$ cat src/rtl/lookup_result_fifo_pkg.sv
// Shared constants and bit layouts for the lookup-stage result FIFO interface.
// The lookup stage packs its result words with these structs, so both sides agree on field positions.
package lookup_result_fifo_pkg;

    localparam int DATA_W = 4;
    localparam int DEPTH  = 4;
    localparam int CNT_W  = 3;
    localparam int PTR_W  = 2;

    typedef struct packed {
        logic              out_ready;
        logic              in_valid;
        logic [DATA_W-1:0] in_data;
    } FifoIn;

    typedef struct packed {
        logic [CNT_W-1:0]  count;
        logic              in_ready;
        logic              out_valid;
        logic [DATA_W-1:0] out_data;
    } FifoOut;

endpackage

$ cat src/rtl/lookup_result_fifo_wrap_counter.sv
// Pointer counter: advances on inc_i and wraps naturally at 2^W, with a synchronous clear.
// Latency 1 (registered count); no backpressure, it steps whenever inc_i is high.
module wrap_counter #(
    parameter int W = 2
) (
    input  logic         clk_i,
    input  logic         clr_i,
    input  logic         inc_i,
    output logic [W-1:0] cnt_o
);

    logic [W-1:0] cnt_q;
    logic [W-1:0] cnt_d;

    always_comb begin
        cnt_d = cnt_q;
        if (inc_i) begin
            cnt_d = cnt_q + W'(1);
        end
    end

    always_ff @(posedge clk_i) begin
        if (clr_i) begin
            cnt_q <= '0;
        end else begin
            cnt_q <= cnt_d;
        end
    end

    assign cnt_o = cnt_q;

endmodule

$ cat src/rtl/lookup_result_fifo.sv
// 4-entry result FIFO behind the table lookup; first-word latency 1, no fall-through.
// in_ready drops at count 4 and only recovers on the edge after a pop; outputs come from registered state only.
module lookup_result_fifo
    import lookup_result_fifo_pkg::*;
(
    input  logic [1:0] arg_0,
    input  logic [5:0] arg_1,
    output logic [8:0] out
);

    localparam logic [CNT_W-1:0] FULL_CNT = CNT_W'(DEPTH);

    logic clk;
    logic rst;
    assign clk = arg_0[0];
    assign rst = arg_0[1];

    FifoIn  in_s;
    FifoOut out_s;
    assign in_s = arg_1;
    assign out  = out_s;

    logic [DATA_W-1:0] mem_q [DEPTH];
    logic [CNT_W-1:0]  count_q;
    logic [CNT_W-1:0]  count_d;
    logic [PTR_W-1:0]  wr_ptr;
    logic [PTR_W-1:0]  rd_ptr;
    logic              in_rdy;
    logic              out_vld;
    logic              push;
    logic              pop;

    always_comb begin
        in_rdy  = (count_q != FULL_CNT);
        out_vld = (count_q != '0);
        push    = in_s.in_valid & in_rdy;
        pop     = out_vld & in_s.out_ready;

        count_d = count_q;
        if (push && !pop) begin
            count_d = count_q + CNT_W'(1);
        end else if (pop && !push) begin
            count_d = count_q - CNT_W'(1);
        end

        // Gate the head so an empty FIFO presents zeros rather than stale data.
        out_s.count     = count_q;
        out_s.in_ready  = in_rdy;
        out_s.out_valid = out_vld;
        out_s.out_data  = out_vld ? mem_q[rd_ptr] : '0;
    end

    always_ff @(posedge clk) begin
        if (rst) begin
            count_q <= '0;
            for (int i = 0; i < DEPTH; i++) begin
                mem_q[i] <= '0;
            end
        end else begin
            count_q <= count_d;
            if (push) begin
                mem_q[wr_ptr] <= in_s.in_data;
            end
        end
    end

    wrap_counter #(.W(PTR_W)) u_wr_ptr (
        .clk_i (clk),
        .clr_i (rst),
        .inc_i (push),
        .cnt_o (wr_ptr)
    );

    wrap_counter #(.W(PTR_W)) u_rd_ptr (
        .clk_i (clk),
        .clr_i (rst),
        .inc_i (pop),
        .cnt_o (rd_ptr)
    );

endmodule
$ cat config.mk
export PLATFORM = asap7
export DESIGN_NAME = lookup_result_fifo
export DESIGN_NICKNAME = d
export VERILOG_FILES = /design/src/rtl/lookup_result_fifo_pkg.sv /design/src/rtl/lookup_result_fifo_wrap_counter.sv /design/src/rtl/lookup_result_fifo.sv
export SDC_FILE = /design/constraint.sdc
export NUM_CORES = 1
export LEC_CHECK = 0
export BUFFER_PORTS_ARGS = -buffer_cell BUFx4_ASAP7_75t_R
export CELL_PAD_IN_SITES_DETAIL_PLACEMENT = 1
export CELL_PAD_IN_SITES_GLOBAL_PLACEMENT = 2
export CORE_MARGIN = 1
export CORE_UTILIZATION = 40
export CORNER = BC
export DETAILED_ROUTE_END_ITERATION = 8
export GPL_TIMING_DRIVEN = 0
export PLACE_DENSITY_LB_ADDON = 0.2
export SLEW_MARGIN = 20
export SYNTH_ARGS = -nofsm -noshare
export SYNTH_HDL_FRONTEND = slang
export SYNTH_HIERARCHICAL = 1
export SYNTH_MINIMUM_KEEP_SIZE = 0
export SYNTH_SLANG_ARGS = --single-unit
$ cat constraint.sdc
# times in ps, capacitances in fF
create_clock -name arg_0 -period 530 [get_ports arg_0]
set_input_delay 159 -clock arg_0 [delete_from_list [all_inputs] [get_ports arg_0]]
set_output_delay 159 -clock arg_0 [all_outputs]
set_load 0.5 [all_outputs]
==> results of run 1 <==
cell families after synthesis:
logic type / after synthesis / synth area share, %
compound gates: 45 / 26.95
buf+inv: 39 / 13.05
flops: 23 / 35.11
simple gates: 46 / 22.37
xor+xnor: 3 / 2.519
sequential cells by signal, indices dropped and copies added, names as in the netlist:
signal	count
count_q	3
mem_q	16
u_rd_ptr/cnt_o	2
u_wr_ptr/cnt_o	2
cells in the final DEF (no fill, tap or decap), types with 3 or more instances in the layout:
cell type             netlist  routed
BUFx2_ASAP7_75t_R           6      38
OA21x2_ASAP7_75t_R         11      11
DFFHQNx1_ASAP7_75t_R       23      23
INVx2_ASAP7_75t_R           5       5
OR3x1_ASAP7_75t_R          10      10
BUFx6f_ASAP7_75t_R          3       3
AO21x2_ASAP7_75t_R          4       4
BUFx4_ASAP7_75t_R           0      14
NOR2x1_ASAP7_75t_R          9       9
NAND2x1_ASAP7_75t_R        13      13
INVx1_ASAP7_75t_R          20      25
OR4x1_ASAP7_75t_R           4       4
AND3x1_ASAP7_75t_R          3       3
AO21x1_ASAP7_75t_R          4       4
OA211x2_ASAP7_75t_R        21      21
AOI21x1_ASAP7_75t_R         3       3
where the power goes:
group	leakage [nW]	switching [W]	total, W	internal, W
sequential	3.75	0.0000126	0.000118	0.000105
clock	5.24	0.0000921	0.000206	0.000113
combinational	7.89	0.0000510	0.000103	0.0000518
total	16.9	0.000156	0.000426	0.000270
critical path: cells and delay by family:
kind	cells	cell delay, ps
compound gates	1	16
buf+inv	9	138
simple gates	2	28
final cells by class:
| class | instances | area (µm²) | area share [%] |
|---|---|---|---|
| tap | 50 | 1.458 | 5.872 |
| clock buffer | 34 | 2.624 | 10.57 |
| clock inverter | 6 | 0.2624 | 1.057 |
| inverter | 27 | 1.400 | 5.637 |
| timing repair buffer | 14 | 1.429 | 5.755 |
| sequential | 23 | 6.707 | 27.01 |
| multi-input combinational | 94 | 9.900 | 39.87 |
| buffer | 11 | 1.050 | 4.228 |
per-stage QoR:
step,util (%),worst slack (ps)
6_report,53.64,110.6
5_1_grt,53.64,103.6
4_1_cts,53.64,111.8
3_5_place_dp,47.50,166.3
3_3_place_gp,47.50,166.3
2_1_floorplan,-,166.3
final timing paths:
path         cells past startpoint               from  slack (ps)                end
max                             12           arg_0[1]         111        mem_q[0][1]
min                              3           arg_0[1]         -18  u_wr_ptr/cnt_o[1]
min reg2reg                      2  u_wr_ptr/cnt_o[1]          50  u_wr_ptr/cnt_o[1]
max reg2reg                      9  u_wr_ptr/cnt_o[1]         347        mem_q[2][0]
routing by layer:
layer	share of wire (%)	GRT usage (%)
M2	30	10.02
M3	46	11.97
M4	12	8.237
M5	12	14.07
M6	0	0.2560
M7	0	0
==> metrics.md, run 1 <==
| Metric | Value |
|---|---|
| Status | complete, but fails checks |
| Violated checks | negative hold slack |
| Number of routed nets with antenna violations | 0 |
| Share of the synthesized area in the top cell type | 35.11% |
| Pleak | ~17 nW |
| Cell Area, Synth | about 19 µm² |
| Startpoint type of the worst setup path | clock port |
| Type of element capturing the critical path | flop |
| Area of the placeable core | about 46 µm² |
| Die Width | roughly 8.9 µm |
| Flops & latches, synth | 23 |
| Overall Power | about 0.00043 W |
| Number of global-route vias before repair | 2139 |
| Slowest-stage cell, CP | OR3x1_ASAP7_75t_R |
| Count of hold-fix buffers inserted at cts | 0 |
| Hold Fails Final Rpt | 4 |
| Worst-Skew Late Latency | around 36 ps |
| Cell breakdown of the critical path | BUFx2 > BUFx2 > BUFx2 > BUFx2 > BUFx2 > OR3x1 > BUFx2 > BUFx2 > NOR2x1 > BUFx2 > BUFx2 > OA21x2 |
| Crit path arrival time | ~450 ps |
| Vias per cell | around 6.6 |
| Initial Utilization | between 40% and 50% |
| Setup repair after global routing missed its margin | false |
| Number of post-CTS setup repair buffers | 0 |
| Worst Path Required | roughly 560 ps |
| Standard cell area after detailed placement | roughly 22 µm² |
| Residual DRC | 0 |
| Post-route M2 wirelength | about 140 µm |
| Number of gates given a new drive strength after cts | 0 |
| Final Skew | 3.035 ps |
| GP Congestion | between 0.4 and 0.5 |
| Dpl hpwl | roughly 300 µm |
| Number of I/O pins | 17 |
| Wire length of the first global-routing pass | between 700 and 800 µm |
| Area overhead of the layout relative to synthesis | 30.00% |
| Crit path top cell by count | BUFx2_ASAP7_75t_R |
| Synth area leader | DFFHQNx1_ASAP7_75t_R |
| Overflow left after global routing | 0 |
| Worst Max-Slew Pin Slew | 36.50 ps |
| Worst-case headroom to the max-slew limit | 88.59% |
| Category of the critical setup timing path | clock port to flop |
| TritonCTS clock tree | done |
| Count of yosys warnings during synthesis | 34 |
| Most numerous cell in the Yosys netlist | DFFHQNx1_ASAP7_75t_R |
| Port Buf Inserts | 14 |
| Cells after DPL | 220 |
| Number of diodes | 0 |
| Count of non-filler cells in the finished layout | between 200 and 300 |
| Power per cell area | roughly 17000 nW/µm² |
| Worst hold-check slack | -18.12 ps |
| Dominant cells by area after synthesis | DFFHQNx1_ASAP7_75t_R 35%, OA211x2_ASAP7_75t_R 13%, NAND2x1_ASAP7_75t_R 6.0% |
| Async set-or-reset flop fraction in the synthesized netlist | 0% |
| Mapped Cells | about 160 |
| DR WL M3 | between 200 and 250 µm |
| Fraction of layout cells with a size suffix above 1 | a little over half |
| Initial DRC count | 13 |
| Global-route usage over all layers | under 10% |
| Final Instance Area | about 25 µm² |
| Maximum capacitance violations | 0 |
| Post-synthesis net count | around 160 |
| VDD IR-drop max | 2.354 mV |
| Critical path fanouts, max | 4 |
| Via count | 1710 |
| Sequential area share after synthesis | 35.11% |
| Sum Neg Setup Slack | 0 ps |
| Initial DRT Pass Iterations | 2 |
| Class of the tightest hold or removal check | clock port to flop |
| Number of distinct library cell variants in the gate-level netlist after synthesis | 27 |
| Most used flip-flop cell after synthesis | DFFHQNx1_ASAP7_75t_R |
| Fin nets | ~210 |
| Largest stage delay on the critical path | around 21 ps |
| Vertical die dimension | a little under 9 µm |
| Syn Area/Cell | around 0.12 µm² |
| Routed wire length on M4 | between 50 and 60 µm |
| Detailed Route WL | 459 µm |
| Register clock-pin slew on the reported worst setup and hold paths | around 30 ps |
| Maximum number of pins on one net before global-route repair | 13 |
| Wirelength per Cell | 1.772 µm |
| Number of core rows | 25 |
| Final setup violation count | 0 |
| Max-slew violation total from the final report | 0 |
| Ranking of synthesized cells by instance count | 23 x DFFHQNx1_ASAP7_75t_R, 21 x OA211x2_ASAP7_75t_R, 20 x INVx1_ASAP7_75t_R, 13 x NAND2x1_ASAP7_75t_R, 11 x OA21x2_ASAP7_75t_R |
| Final-layout fill cell count | approximately 360 |
| Total Die Area | between 70 and 80 µm² |
Note: power is estimated with default switching activity, not from simulation.
==> run 2, diff against run 1 <==
--- a/config.mk
+++ b/config.mk
@@ -9,7 +9,7 @@
 export CELL_PAD_IN_SITES_DETAIL_PLACEMENT = 1
 export CELL_PAD_IN_SITES_GLOBAL_PLACEMENT = 2
 export CORE_MARGIN = 1
-export CORE_UTILIZATION = 40
+export CORE_UTILIZATION = 33
 export CORNER = BC
 export DETAILED_ROUTE_END_ITERATION = 8
 export GPL_TIMING_DRIVEN = 0
==> constraint.sdc (replaced) <==
# times in ps, capacitances in fF
create_clock -name arg_0 -period 350 [get_ports arg_0]
set_input_delay 105 -clock arg_0 [delete_from_list [all_inputs] [get_ports arg_0]]
set_output_delay 105 -clock arg_0 [all_outputs]
set_load 0.5 [all_outputs]
==> run 2 against run 1 <==
Against the previous run:
- the flow still finishes with violations (negative hold slack)
- final cell count up 1.5%
- worst hold slack lost 1.1 ps
- total power up 55%
- largest cell class unchanged
- largest power group unchanged
==> metrics.md, run 2 (synthesized netlist as in run 1, its figures left out) <==
| Metric | Value |
|---|---|
| Global-route usage over all layers | 7.031% (-1.5 points) |
| Register clock-pin slew on the reported worst setup and hold paths | 31 ps (+2 ps) |
| Count of hold-fix buffers inserted at cts | 0 (unchanged) |
| VDD IR-drop max | 4.261 mV (+81%) |
| Initial DRC count | 16 (+3) |
| Worst Path Required | 379 ps (-179 ps) |
| Number of routed nets with antenna violations | 0 (unchanged) |
| Vias per cell | 6.072 (-8.0%) |
| Crit path arrival time | 354 ps (-94 ps) |
| Overall Power | 0.0006604 W (+55%) |
| Setup ws final | 25.06 ps (-85.54 ps) |
| Worst Max-Slew Pin Slew | 35.84 ps (-0.6521 ps) |
| Fraction of layout cells with a size suffix above 1 | 53.59% (unchanged) |
| Sequential group share of total power | 27.0% (-0.6 points) |
| Class of the tightest hold or removal check | clock port to flop |
| Hold Fails Final Rpt | 4 (unchanged) |
| GP Congestion | 0.5206 (+5.0%) |
| Most common cell after layout, fill and taps aside | BUFx2_ASAP7_75t_R |
| Initial DRT Pass Iterations | 3 (+1) |
| Share of total power in combinational logic | 23.3% (-0.8 points) |
| Type of element capturing the critical path | flop |
| Final Skew | 3.208 ps (+0.1729 ps) |
| Initial Utilization | 34.66% (-6.6 points) |
| Detailed Route WL | 427 µm (-7.0%) |
| Port Buf Inserts | 14 (unchanged) |
| Violated checks | negative hold slack |
| Category of the critical setup timing path | clock port to flop |
| Pleak | 17.12 nW (+1.4%) |
| Area overhead of the layout relative to synthesis | 31.68% |
| Number of post-CTS setup repair buffers | 0 (unchanged) |
| Total Die Area | 92.29 µm² (+16%) |
| Net Switching | 0.0002319 W (+49%) |
| Max-slew violation total from the final report | 0 (unchanged) |
| Area of the placeable core | 55.11 µm² (+19%) |
| Final-layout fill cell count | 389 (+9.3%) |
| Routed wire length on M4 | 50 µm (-11%) |
| Number of gates given a new drive strength after cts | 0 (unchanged) |
| Via count | 1597 (-6.6%) |
| Status | complete, but fails checks |
| Worst-Skew Late Latency | 36 ps (about the same) |
| Maximum number of pins on one net before global-route repair | 14 (+1) |
| Fin nets | 213 (unchanged) |
| Biggest regs | mem_q (16), count_q (3) |
| Number of diodes | 0 (unchanged) |
| Number of core rows | 27 (+8.0%) |
| Sum Neg Setup Slack | 0 ps (unchanged) |
| TritonCTS clock tree | done |
| Wire length of the first global-routing pass | 723 µm (-2.6%) |
| Overflow left after global routing | 0 (unchanged) |
| Critical path fanouts, max | 4 (unchanged) |
| Standard cell area after detailed placement | 22.10 µm² (+0.53%) |
| Internal power component | 0.0004285 W (+58%) |
| Leading cell types in the layout, fill and taps excluded | 36 x BUFx2_ASAP7_75t_R, 25 x INVx1_ASAP7_75t_R, 23 x DFFHQNx1_ASAP7_75t_R, 21 x OA211x2_ASAP7_75t_R, 14 x BUFx4_ASAP7_75t_R |
| Maximum capacitance violations | 0 (unchanged) |
| Worst hold-check slack | -19.20 ps (-1.081 ps) |
| Post-route M2 wirelength | 148 µm (+8.8%) |
| Residual DRC | 0 (unchanged) |
| Setup repair after global routing missed its margin | false |
| Number of flip-flops in the largest register | 16 (unchanged) |
| Final setup violation count | 0 (unchanged) |
| Power per cell area | 26260 nW/µm² (+53%) |
| Number of global-route vias before repair | 2090 (-2.3%) |
| Switching share of power | 35.11% (-1.4 points) |
| Vertical die dimension | 9.607 µm (+7.8%) |
| Worst-case headroom to the max-slew limit | 88.80% (+0.20 points) |
| Final Instance Area | 25.15 µm² (+1.3%) |
| Wirelength per Cell | 1.624 µm (-8.4%) |
| Clk network pwr share | 49.7% (+1.5 points) |
| Die Width | 9.607 µm (+7.8%) |
| Number of I/O pins | 17 (unchanged) |
| Top register by number of flip-flops | mem_q |
| Startpoint type of the worst setup path | clock port |
| Worst slack after detailed placement | 76.33 ps (-90.00 ps) |
| DR WL M3 | 201 µm (-5.2%) |
| Dpl hpwl | 301.4 µm (+0.33%) |
## run 2: cell count changes in the layout (fill, tap and decap cells not counted)
cell / delta
BUFx4f_ASAP7_75t_R: +1
BUFx2_ASAP7_75t_R: -2
BUFx12_ASAP7_75t_R: +1
## run 2: area by class of cell
| class | instances | area (µm²) | share of cell area [%] |
|---|---|---|---|
| Multi-Input combinational cell | 94 | 9.900 | 39.36 |
| Tap cell | 54 | 1.575 | 6.261 |
| Clock inverter | 6 | 0.2624 | 1.043 |
| Clock buffer | 34 | 2.829 | 11.25 |
| Inverter | 27 | 1.400 | 5.565 |
| Buffer | 11 | 1.050 | 4.174 |
| Timing Repair Buffer | 14 | 1.429 | 5.681 |
| Sequential cell | 23 | 6.707 | 26.67 |
## run 2: power groups by stage
| stage | Combinational, W | Sequential, W | Clock [W] |
|---|---|---|---|
| final | 0.000154 | 0.000178 | 0.000328 |
| after global routing | 0.000162 | 0.000180 | 0.000348 |
| after CTS | 0.000155 | 0.000179 | 0.000329 |
| after detailed placement | 0.000155 | 0.000183 | 0.000107 |
| after global placement | 0.000153 | 0.000183 | 0.000107 |
| after floorplan | 0.000119 | 0.000181 | 0.000108 |
## run 2: critical path, cell delays in order
cell and delay [ps]:
BUFx2_ASAP7_75t_R 12, BUFx2_ASAP7_75t_R 17, BUFx2_ASAP7_75t_R 16, BUFx2_ASAP7_75t_R 14, BUFx2_ASAP7_75t_R 17, OR3x1_ASAP7_75t_R 20
BUFx2_ASAP7_75t_R 15, BUFx2_ASAP7_75t_R 16, NOR2x1_ASAP7_75t_R 7, BUFx2_ASAP7_75t_R 14, BUFx2_ASAP7_75t_R 14, OA21x2_ASAP7_75t_R 15
## run 2: final timing paths
kind / from / to / slack (ps) / cells after the start
max reg2reg: u_wr_ptr/cnt_o[1] / mem_q[2][0] / 169 / 9
min: arg_0[1] / u_rd_ptr/cnt_o[1] / -19 / 3
max: arg_0[1] / mem_q[0][2] / 25 / 12
min reg2reg: u_wr_ptr/cnt_o[1] / u_wr_ptr/cnt_o[1] / 50 / 2
## run 2: metal layers
layer,vias up,part of all wire (%),GRT usage [%]
M7,-,0,0
M6,0,0,0
M5,0,6.3,9.195
M4,54,12,8.166
M3,122,47,9.688
M2,792,35,9.378
M1,629,-,-
## run 2: stage by stage
step | util [%] | std cells
4_1_cts | 45.63 | 263
2_1_floorplan | - | 156
6_report | 45.63 | 263
3_5_place_dp | 40.11 | 224
5_1_grt | 45.63 | 263
3_3_place_gp | 40.11 | 224
